`src/rtl/mem_port_arbiter.sv`:
```
// Arbitrates one single-port memory between instruction fetch and MEM-stage load/store.
// Optional ack timeout with BusErr reporting is enabled by defining ARB_TIMEOUT_EN.
module mem_port_arbiter #(
  parameter int TIMEOUT_CYCLES = 16
) (
  input  logic        clk,
  input  logic        reset,
  input  logic        InstrReqF,
  input  logic [31:0] PCF,
  input  logic        FlushF,
  input  logic        MemReqM,
  input  logic        MemWriteM,
  input  logic [31:0] ALUResultM,
  input  logic [31:0] WriteDataM,
  output logic [31:0] InstrF,
  output logic        InstrValidF,
  output logic [31:0] ReadDataM,
  output logic        DataDoneM,
  output logic        StallF,
  output logic        StallM,
  output logic        mem_req,
  output logic        mem_we,
  output logic [31:0] mem_addr,
  output logic [31:0] mem_wdata,
  input  logic [31:0] mem_rdata,
  input  logic        mem_ack,
  output logic        BusErr
);

  typedef enum logic [1:0] {IDLE, FETCH, DATA, RESP} state_t;

  state_t state_reg, state_next;
  logic   drop_reg;
  logic   busy, timeout, done, grant_data, grant_fetch;

  assign busy        = (state_reg == FETCH) || (state_reg == DATA);
  assign grant_data  = (state_reg == IDLE) && MemReqM;
  assign grant_fetch = (state_reg == IDLE) && !MemReqM && InstrReqF && !FlushF;
  assign done        = busy && (mem_ack || timeout);

  assign StallF = InstrReqF & ~InstrValidF;
  assign StallM = MemReqM & ~DataDoneM;

`ifdef ARB_TIMEOUT_EN
  logic [7:0] cnt_reg;

  // Counter holds the number of completed wait cycles; the last one trips the timeout.
  assign timeout = busy && !mem_ack && (cnt_reg == 8'(TIMEOUT_CYCLES - 1));

  always_ff @(posedge clk) begin
    if (reset) begin
      cnt_reg <= 8'd0;
      BusErr  <= 1'b0;
    end else begin
      BusErr <= timeout;
      if (state_reg == IDLE)
        cnt_reg <= 8'd0;
      else if (busy && !mem_ack)
        cnt_reg <= cnt_reg + 8'd1;
    end
  end
`else
  assign timeout = 1'b0;
  assign BusErr  = 1'b0;
`endif

  always_ff @(posedge clk) begin
    if (reset)
      state_reg <= IDLE;
    else
      state_reg <= state_next;
  end

  always_comb begin
    state_next = state_reg;
    case (state_reg)
      IDLE: begin
        if (grant_data)
          state_next = DATA;
        else if (grant_fetch)
          state_next = FETCH;
      end
      FETCH, DATA: begin
        if (done)
          state_next = RESP;
      end
      default: state_next = IDLE;
    endcase
  end

  always_ff @(posedge clk) begin
    if (reset) begin
      mem_req     <= 1'b0;
      mem_we      <= 1'b0;
      mem_addr    <= 32'd0;
      mem_wdata   <= 32'd0;
      InstrF      <= 32'd0;
      ReadDataM   <= 32'd0;
      InstrValidF <= 1'b0;
      DataDoneM   <= 1'b0;
      drop_reg    <= 1'b0;
    end else begin
      InstrValidF <= 1'b0;
      DataDoneM   <= 1'b0;
      case (state_reg)
        IDLE: begin
          drop_reg <= 1'b0;
          if (grant_data) begin
            mem_req   <= 1'b1;
            mem_addr  <= ALUResultM;
            mem_we    <= MemWriteM;
            mem_wdata <= WriteDataM;
          end else if (grant_fetch) begin
            mem_req   <= 1'b1;
            mem_addr  <= PCF;
            mem_we    <= 1'b0;
            mem_wdata <= 32'd0;
          end
        end
        FETCH: begin
          if (FlushF)
            drop_reg <= 1'b1;
          if (done) begin
            mem_req <= 1'b0;
            // A flush in the ack cycle itself must also kill the response.
            if (!drop_reg && !FlushF) begin
              InstrValidF <= 1'b1;
              InstrF      <= timeout ? 32'd0 : mem_rdata;
            end
          end
        end
        DATA: begin
          if (done) begin
            mem_req   <= 1'b0;
            mem_we    <= 1'b0;
            DataDoneM <= 1'b1;
            if (!mem_we)
              ReadDataM <= timeout ? 32'd0 : mem_rdata;
          end
        end
        default: ;
      endcase
    end
  end

endmodule
```
`config.mk`:
```
export PLATFORM = ihp-sg13g2
export DESIGN_NAME = mem_port_arbiter
export DESIGN_NICKNAME = d
export VERILOG_FILES = /design/src/rtl/mem_port_arbiter.sv
export SDC_FILE = /design/constraint.sdc
export NUM_CORES = 1
export LEC_CHECK = 0
export BUFFER_PORTS_ARGS = -buffer_cell sg13g2_buf_2
export CAP_MARGIN = 0
export CORE_AREA = 35 35 202 221
export CTS_CLUSTER_DIAMETER = 100
export DETAILED_ROUTE_END_ITERATION = 10
export DIE_AREA = 0 0 237 256
export MAX_ROUTING_LAYER = Metal4
export PLACE_DENSITY_LB_ADDON = 0.05
export SYNTH_ARGS = -nofsm -noshare
export SYNTH_HDL_FRONTEND = slang
export SYNTH_SLANG_ARGS = --single-unit
```
`constraint.sdc`:
```
create_clock -name clk -period 2.3 [get_ports clk]
set_input_delay 0.115 -clock clk [delete_from_list [all_inputs] [get_ports clk]]
set_output_delay 0.115 -clock clk [all_outputs]
set_load 0.05 [all_outputs]
```
==> results.sh, run 1 <==
export IMPL_r2r_slack_ps=950
export IMPL_clk_pin_slew_worst_paths_ps=30
export IMPL_synth_most_common_cell="dfrbpq_1"
export IMPL_wl_metal3_um=16000
export IMPL_ys_top_cells_by_count="135 x dfrbpq_1, 131 x nor2b_1, 94 x mux2_1"
export IMPL_h_tree_depth=5
export IMPL_avgSynthCellArea_um2=18.8
export IMPL_period_needed_ps=1350
export IMPL_tightest_slew_ps=439
export IMPL_via_per_inst=4.78
export IMPL_drv_slew=0
export IMPL_antenna_left=0
export IMPL_yosysSeqAreaShare_pct=55.1
export IMPL_core_area_um2=30200
export IMPL_period_share_pct=58.5
export IMPL_yosysTopAreaCellShare_pct=55.1
export IMPL_cts_made_buffers=49
export IMPL_crit_required_ps=2540
export IMPL_start_kind="flop"
export IMPL_cts_root_buffer="buf_8"
export IMPL_synth_area_leader_cell="dfrbpq_1"
export IMPL_antenna_cells=0
export IMPL_grt_overflow=0
export IMPL_wl_metal2_um=16700
export IMPL_vias=5582
export IMPL_ctsResizeCount=0
export IMPL_drv_fanout=1
export IMPL_crit_chain="nor2_1, buf_1, buf_1, buf_1, nand3_1, o21ai_1"
export IMPL_path_max_fanout=8
export IMPL_worstPathArrival_ps=1580
export IMPL_first_pass_iters=5
export IMPL_leakage_nw=906
export IMPL_rr_startpoint="state_reg[1]"
export IMPL_die_w_um=237
export IMPL_ios=270
export IMPL_fin_setup_tns_ps=0
export IMPL_fmax_mhz=743
export IMPL_holdPathEnd="InstrF[0]"
export IMPL_drtIter0Drc=228
export IMPL_crit_path_end_kind="flop"
export IMPL_worst_r2r_path_depth=6
export IMPL_status="finished, violations left"
export IMPL_hold_violations=0
export IMPL_min_path_type="input port to flop"
export IMPL_violations="max-fanout violations"
export IMPL_final_layout_size_suffix_gt1_share_pct=27.9
export IMPL_synth_area_um2=12000
export IMPL_port_buffers=268
export IMPL_rsz0062_at_grt="no"
export IMPL_path_class="flop to flop"
export IMPL_critPathMostFrequentCell="buf_1"
export IMPL_antenna_found_initial=0
export IMPL_tap_cells=0
export IMPL_skew_ps=7.98
export IMPL_clkLatencyLatePin_ps=370
export IMPL_wl_per_cell_um=28.0
export IMPL_grt_use_total_pct=9.81
export IMPL_utilization_pct=58.9
export IMPL_metal4WireLength_um=116
export IMPL_fp_row_count=48
export IMPL_fp_dieArea_um2=60700
export IMPL_ctsLongestPathBuffers=3
export IMPL_r2r_end="mem_wdata[2]"
export IMPL_ys_warn_count=1
export IMPL_synth_area_top_cells="dfrbpq_1 55%, mux2_1 14%, nor2b_1 9.9%"
export IMPL_wl_um=32800
export IMPL_fin_nets=1299
export IMPL_synth_cell_type_count=27
export IMPL_finalSetupViolCount=0
export IMPL_dp_hpwl_um=26800
export IMPL_path_buf_inv=3
export IMPL_die_h_um=256
export IMPL_p_per_area_nw_per_um2=405
export IMPL_drv_cap=0
export IMPL_cts_tree="done"
export IMPL_gp_congestion=0.735
export IMPL_grt_pass1_vias=6071
export IMPL_synthFlopType="dfrbpq_1"
export IMPL_holdPathStages=3
export IMPL_drc=0
export IMPL_start_util_pct=39.7
export IMPL_min_delay_start="mem_rdata[0]"
export IMPL_syn_inst=639
export IMPL_ir_drop_mv=5.67
export IMPL_critPathSlowestCell="dfrbpq_1"
export IMPL_cp_top_family="buffers and inverters"
export IMPL_grt_pass1_wl_um=46600
export IMPL_ys_ff_latch=135
export IMPL_grt_max_degree=17
export IMPL_cpPeakStageDelay_ps=220
export IMPL_area_growth_pct=48.4
export IMPL_clkSinkCount=135
export IMPL_relSlewSlack_pct=82.5
## layout by cell type, fill, tap and decap left out, drive strengths merged
master / netlist / final
nor2b: 131 / 131
dlygate4sd3: 0 / 59
a21o: 1 / 1
mux2: 96 / 96
or2: 1 / 1
dfrbpq: 135 / 135
nand3: 33 / 33
nand3b: 1 / 1
inv: 36 / 43
nor4: 1 / 1
and3: 1 / 1
nand2: 34 / 34
o21ai: 36 / 36
a21oi: 33 / 33
tiehi: 1 / 135
tielo: 1 / 1
a221oi: 1 / 1
nand2b: 34 / 34
a22oi: 1 / 1
nor2: 6 / 6
and2: 1 / 1
nor3: 3 / 3
buf: 52 / 382
## cell type report
cell class                 instances  area, um^2
sequential                       135        6610
tie                              136         987
clock buffer                      49        1500
multi-input combinational        414        4590
timing repair buffer             392        3870
clock inverter                     7        38.1
inverter                          36         196
fill                            1625       12400
## through the flow
step	cells	setup WS, ps	power [W]	instance area (um^2)	hold slack [ps]
2_1_floorplan	773	1340	0.00401	13000	214
3_3_place_gp	1054	907	0.00426	15300	280
3_5_place_dp	1054	872	0.00426	15300	282
4_1_cts	1168	942	0.00726	17800	0.194
5_1_grt	1169	803	0.00745	17800	6.46
6_report	1169	954	0.00721	17800	26.1
## layer usage
layer | GRT usage [%] | part of all wire (%) | vias to the layer above
Metal1 | - | - | 3114
Metal2 | 16.5 | 51 | 2436
Metal3 | 12.3 | 49 | 32
Metal4 | 0 | 0.35 | 0
Metal5 | - | 0 | -
## worst max-delay path by stage
stage                  from      endpoint  slack, ps  depth (start not counted)
5_1_grt        state_reg[1]  mem_wdata[5]        800                          6
3_3_place_gp        MemReqM   mem_addr[1]        910                          6
2_1_floorplan  state_reg[1]  ReadDataM[0]       1340                          5
4_1_cts        state_reg[1]    InstrF[29]        940                          4
6_report       state_reg[1]  mem_wdata[2]        950                          6
3_5_place_dp        MemReqM   mem_addr[8]        870                          6
## cell families (layout without fill, tap and decap cells)
kind of cell	after synthesis	in the layout	synth area share [%]
compound gates	72	72	5.53
buf+inv	88	484	6.49
flops	135	135	55.1
mux	96	96	14.5
other cells	2	136	0.121
simple gates	246	246	18.2
## power by group
group / switching, W / internal (W) / total [W]
logic: 0.000512 / 0.000374 / 0.000886
clock network: 0.000845 / 0.00207 / 0.00291
registers: 0.0000450 / 0.00336 / 0.00341
total: 0.00140 / 0.00581 / 0.00721
## worst reg2reg max path: stages (launching register included)
cell,delay (ps)
dfrbpq_1,220
nor2_1,190
buf_1,210
buf_1,190
buf_1,220
nand3_1,140
o21ai_1,60
## repair_timing
action | CTS | global route
setup buffers | 0 | 0
hold buffers | 58 | 1
endpoints found under the hold margin | 72 | 1
(Power assumes the default switching activity.)
==> run 2: changes to the inputs <==
==> constraint.sdc (replaced) <==
create_clock -name clk -period 1.1 [get_ports clk]
set_input_delay 0.055 -clock clk [delete_from_list [all_inputs] [get_ports clk]]
set_output_delay 0.055 -clock clk [all_outputs]
set_load 0.05 [all_outputs]
==> results.sh, run 2 (synthesis results as in run 1) <==
export IMPL_period_share_pct=92.1
export IMPL_antenna_found_initial=0
export IMPL_min_path_type="input port to flop"
export IMPL_finalSetupViolCount=0
export IMPL_fin_nets=1391
export IMPL_antenna_cells=0
export IMPL_crit_path_end_kind="flop"
export IMPL_grt_use_total_pct=10.4
export IMPL_core_area_um2=30200
export IMPL_finalPower_w=0.0154
export IMPL_path_class="flop to flop"
export IMPL_worstPathArrival_ps=1260
export IMPL_grt_max_degree=17
export IMPL_skew_ps=12.0
export IMPL_grt_pass1_wl_um=49800
export IMPL_drv_fanout=1
export IMPL_dp_hpwl_um=27100
export IMPL_crit_chain="or2_2, a22oi_1, buf_8, buf_1, o21ai_1"
export IMPL_utilization_pct=64.0
export IMPL_fillers=1482
export IMPL_via_per_inst=4.83
export IMPL_leakage_nw=851
export IMPL_clkSinkCount=135
export IMPL_clk_pin_slew_worst_paths_ps=20
export IMPL_ios=270
export IMPL_drv_slew=0
export IMPL_worst_r2r_path_depth=5
export IMPL_cts_root_buffer="buf_8"
export IMPL_fmax_mhz=987
export IMPL_fp_row_count=48
export IMPL_cts_made_buffers=49
export IMPL_critPathSlowestCell="dfrbpq_2"
export IMPL_p_per_area_nw_per_um2=794
export IMPL_antenna_left=0
export IMPL_port_buffers=268
export IMPL_final_layout_size_suffix_gt1_share_pct=28.2
export IMPL_grt_pass1_vias=6644
export IMPL_cts_tree="done"
export IMPL_crit_required_ps=1340
export IMPL_violations="max-fanout violations"
export IMPL_start_kind="flop"
export IMPL_drc=0
export IMPL_holdPathStages=4
export IMPL_ctsLongestPathBuffers=3
export IMPL_status="finished, violations left"
export IMPL_path_buf_inv=2
export IMPL_grt_overflow=0
export IMPL_drv_cap=0
export IMPL_first_pass_iters=4
export IMPL_final_common_cell="buf_2"
export IMPL_relSlewSlack_pct=93.0
export IMPL_crit_cells=5
export IMPL_hold_violations=0
export IMPL_start_util_pct=39.7
export IMPL_wl_per_cell_um=28.1
export IMPL_fp_dieArea_um2=60700
export IMPL_clkLatencyLatePin_ps=370
export IMPL_wl_um=35400
export IMPL_tap_cells=0
export IMPL_die_h_um=256
export IMPL_timing_hold_ws_ps=15.5
export IMPL_vias=6094
export IMPL_gp_congestion=0.727
export IMPL_cp_top_family="buffers and inverters"
export IMPL_drtIter0Drc=339
export IMPL_area_growth_pct=61.2
export IMPL_period_needed_ps=1010
export IMPL_final_cell_mix="281 x buf_2, 135 x tiehi, 133 x dfrbpq_1"
export IMPL_die_w_um=237
export IMPL_h_tree_depth=5
export IMPL_tightest_slew_ps=176
export IMPL_cpPeakStageDelay_ps=200
export IMPL_ir_drop_mv=8.09
export IMPL_fin_setup_tns_ps=0
export IMPL_path_max_fanout=8
## run 2: cell types whose count changed in the layout (fill, tap and decap cells not counted)
cell,delta
dlygate4sd3_1,+71
dfrbpq_2,+2
buf_4,+10
buf_2,+9
dfrbpq_1,-2
buf_8,+8
buf_1,-6
## run 2: worst reg2reg max path: cells and delay by family (launching register included)
| kind | cells | stage delay, ps |
|---|---|---|
| AO/OA/AOI/OAI | 2 | 240 |
| buffers and inverters | 2 | 300 |
| flip-flops | 1 | 200 |
| AND/OR/NAND/NOR | 1 | 140 |
## run 2: metal layers
layer	track usage [%]	vias to the layer above	routed length, um
Metal4	0.0924	0	1010
Metal5	-	-	0
Metal1	-	3301	-
Metal2	18.1	2701	18000
Metal3	12.6	92	16400
## run 2: per-stage QoR
stage	cell area [um^2]	worst slack, ps	std cells
6_report	19300	87.1	1261
5_1_grt	19300	-6.97	1261
4_1_cts	19300	26.5	1256
3_5_place_dp	15600	22.4	1071
3_3_place_gp	15600	63.8	1071
2_1_floorplan	13000	140	773
## run 2: layout make-up
| type | count | area [um^2] | area share, % |
|---|---|---|---|
| tie cells | 136 | 987 | 5.10 |
| clock inverters | 7 | 38.1 | 0.197 |
| flip-flops and latches | 135 | 6620 | 34.2 |
| clock buffers | 49 | 1500 | 7.78 |
| repair buffers | 484 | 5410 | 27.9 |
| multi-input cells | 414 | 4590 | 23.8 |
| inverters | 36 | 196 | 1.01 |
## run 2: timing repair
item / in CTS / in global routing
endpoints found under the hold margin: 133 / 1
hold buffers: 129 / 1
endpoints found under the setup margin: 0 / 57
setup buffers: 0 / 4
gates resized for setup: 0 / 8
## run 2: final timing paths
check | from | endpoint | slack, ps
hold reg to reg | mem_wdata[15] | mem_wdata[15] | 290
setup / recovery | state_reg[1] | mem_wdata[25] | 90
setup reg to reg | state_reg[1] | mem_wdata[25] | 90
hold / removal | PCF[14] | mem_addr[14] | 20
## run 2: where the power goes
part           switching [W]  internal, W  total [W]
Clock                0.00179      0.00432    0.00612
Combinational        0.00112     0.000990    0.00211
Sequential         0.0000936      0.00704    0.00713
==> run 3: changes to the inputs <==
--- a/config.mk
+++ b/config.mk
@@ -11,6 +11,7 @@
 export CTS_CLUSTER_DIAMETER = 100
 export DETAILED_ROUTE_END_ITERATION = 10
 export DIE_AREA = 0 0 237 256
+export GPL_TIMING_DRIVEN = 0
 export MAX_ROUTING_LAYER = Metal4
 export PLACE_DENSITY_LB_ADDON = 0.05
 export SYNTH_ARGS = -nofsm -noshare
==> results.sh, run 3 (synthesis results as in run 1) <==
export IMPL_status="finished, violations left"
export IMPL_violations="max-fanout violations"
export IMPL_final_layout_size_suffix_gt1_share_pct=29.2
export IMPL_vias=6251
export IMPL_die_h_um=256
export IMPL_wl_um=38000
export IMPL_min_delay_start="reset"
export IMPL_tightest_slew_ps=254
export IMPL_final_common_cell="buf_2"
export IMPL_wl_metal2_um=19600
export IMPL_drv_cap=0
export IMPL_cts_root_buffer="buf_8"
export IMPL_grt_pass1_vias=6820
export IMPL_crit_path_end_kind="flop"
export IMPL_power_internal_w=0.0125
export IMPL_clkPwrFrac_pct=39.5
export IMPL_hold_violations=0
export IMPL_via_per_inst=4.89
export IMPL_grt_overflow=0
export IMPL_timing_hold_ws_ps=28.1
export IMPL_clkSinkCount=135
export IMPL_tap_cells=0
export IMPL_cts_tree="done"
export IMPL_metal4WireLength_um=912
export IMPL_skew_ps=8.14
export IMPL_drv_slew=0
export IMPL_period_share_pct=96.3
export IMPL_ir_drop_mv=25.6
export IMPL_finalSetupViolCount=0
export IMPL_wl_metal3_um=17500
export IMPL_swShare_pct=19.8
export IMPL_grt_pass1_wl_um=54100
export IMPL_core_area_um2=30200
export IMPL_area_growth_pct=64.8
export IMPL_final_cell_mix="291 x buf_2, 135 x tiehi, 134 x dfrbpq_1"
export IMPL_fin_cells=1279
export IMPL_p_sw_w=0.00308
export IMPL_antenna_left=0
export IMPL_pwr_share_comb_pct=14.7
export IMPL_first_pass_iters=4
export IMPL_clk_pin_slew_worst_paths_ps=20
export IMPL_dp_hpwl_um=29500
export IMPL_ctsLongestPathBuffers=3
export IMPL_gp_congestion=0.727
export IMPL_relSlewSlack_pct=89.9
export IMPL_worstPathArrival_ps=1300
export IMPL_period_needed_ps=1060
export IMPL_drc=0
export IMPL_p_per_area_nw_per_um2=786
export IMPL_topRoutingLayerUsed="Metal4"
export IMPL_rr_startpoint="state_reg[1]"
export IMPL_drv_fanout=1
export IMPL_h_tree_depth=5
export IMPL_leakage_nw=832
export IMPL_fin_setup_tns_ps=0
export IMPL_path_max_fanout=8
export IMPL_start_kind="flop"
export IMPL_antenna_cells=0
export IMPL_crit_required_ps=1340
export IMPL_clkLatencyLatePin_ps=370
export IMPL_fillers=1473
export IMPL_grt_max_degree=17
export IMPL_start_util_pct=39.7
export IMPL_fmax_mhz=944
export IMPL_fin_nets=1409
export IMPL_grt_use_total_pct=11.4
export IMPL_wl_per_cell_um=29.7
export IMPL_die_w_um=237
export IMPL_port_buffers=266
export IMPL_fp_row_count=48
export IMPL_min_path_type="input port to flop"
export IMPL_dp_cells=1083
export IMPL_antenna_found_initial=0
export IMPL_drtIter0Drc=383
export IMPL_ios=270
export IMPL_crit_start="state_reg[1]"
export IMPL_fp_dieArea_um2=60700
export IMPL_pwr_share_seq_pct=45.8
export IMPL_path_class="flop to flop"
export IMPL_cts_made_buffers=49
run 3: changes by cell type in the layout (fill, tap and decap cells not counted):
cell,before,now
dfrbpq_2,2,1
nor2_1,5,4
nor2_2,1,2
buf_16,16,20
buf_2,281,291
dfrbpq_1,133,134
buf_8,41,51
buf_4,10,4
dlygate4sd3_1,130,132
buf_1,55,53
run 3: path summary, 6_finish.rpt:
| path | endpoint | slack, ps | depth (start not counted) |
|---|---|---|---|
| max | mem_wdata[13] | 40 | 7 |
| min | mem_wdata[31] | 30 | 5 |
| max reg2reg | mem_wdata[13] | 40 | 7 |
| min reg2reg | mem_wdata[29] | 290 | 2 |
run 3: area by class of cell:
type	count	area, um^2	area share [%]
Buffer	51	588	2.97
Clock buffer	49	1500	7.60
Clock inverter	7	38.1	0.193
Inverter	36	196	0.991
Multi-Input combinational cell	414	4600	23.2
Sequential cell	135	6620	33.4
Tie cell	136	987	4.99
Timing Repair Buffer	451	5260	26.6
run 3: critical path, cell delays in order, from the launching register on:
cell and delay, ps:
dfrbpq_1 180, buf_8 80, or2_2 130, a22oi_1 100, buf_2 130, buf_2 120, buf_4 130, o21ai_1 70
run 3: through the flow:
step / util [%] / setup slack (ps) / instance area (um^2) / total power [W]
after global placement: 50.9 / -34.6 / 15400 / 0.00897
after detailed placement: 52.0 / -324 / 15700 / 0.00904
after floorplan: - / 140 / 13000 / 0.00837
final: 65.5 / 40.8 / 19800 / 0.0155
after global routing: 65.5 / -3.64 / 19800 / 0.0161
after CTS: 65.4 / 0.325 / 19800 / 0.0156
run 3: routing by layer:
metal   global-route usage [%]  up-vias
Metal1                       -     3348
Metal2                    19.8     2810
Metal3                    13.5       93
Metal4                   0.249        0
Metal5                       -        -
run 3: repair_timing:
item	in CTS	in global routing
hold endpoints to repair	133	0
pin swaps	3	3
hold buffers	132	0
setup buffers	13	0
resized for setup	38	14
endpoints found under the setup margin	114	95
run 3: power groups by stage:
| stage | Clock, W | Sequential (W) | Combinational [W] |
|---|---|---|---|
| global placement | 0 | 0.00717 | 0.00180 |
| finish | 0.00613 | 0.00713 | 0.00229 |
| floorplan | 0 | 0.00761 | 0.000761 |
| CTS | 0.00620 | 0.00713 | 0.00228 |
| detailed placement | 0 | 0.00718 | 0.00186 |
| global route | 0.00646 | 0.00715 | 0.00244 |
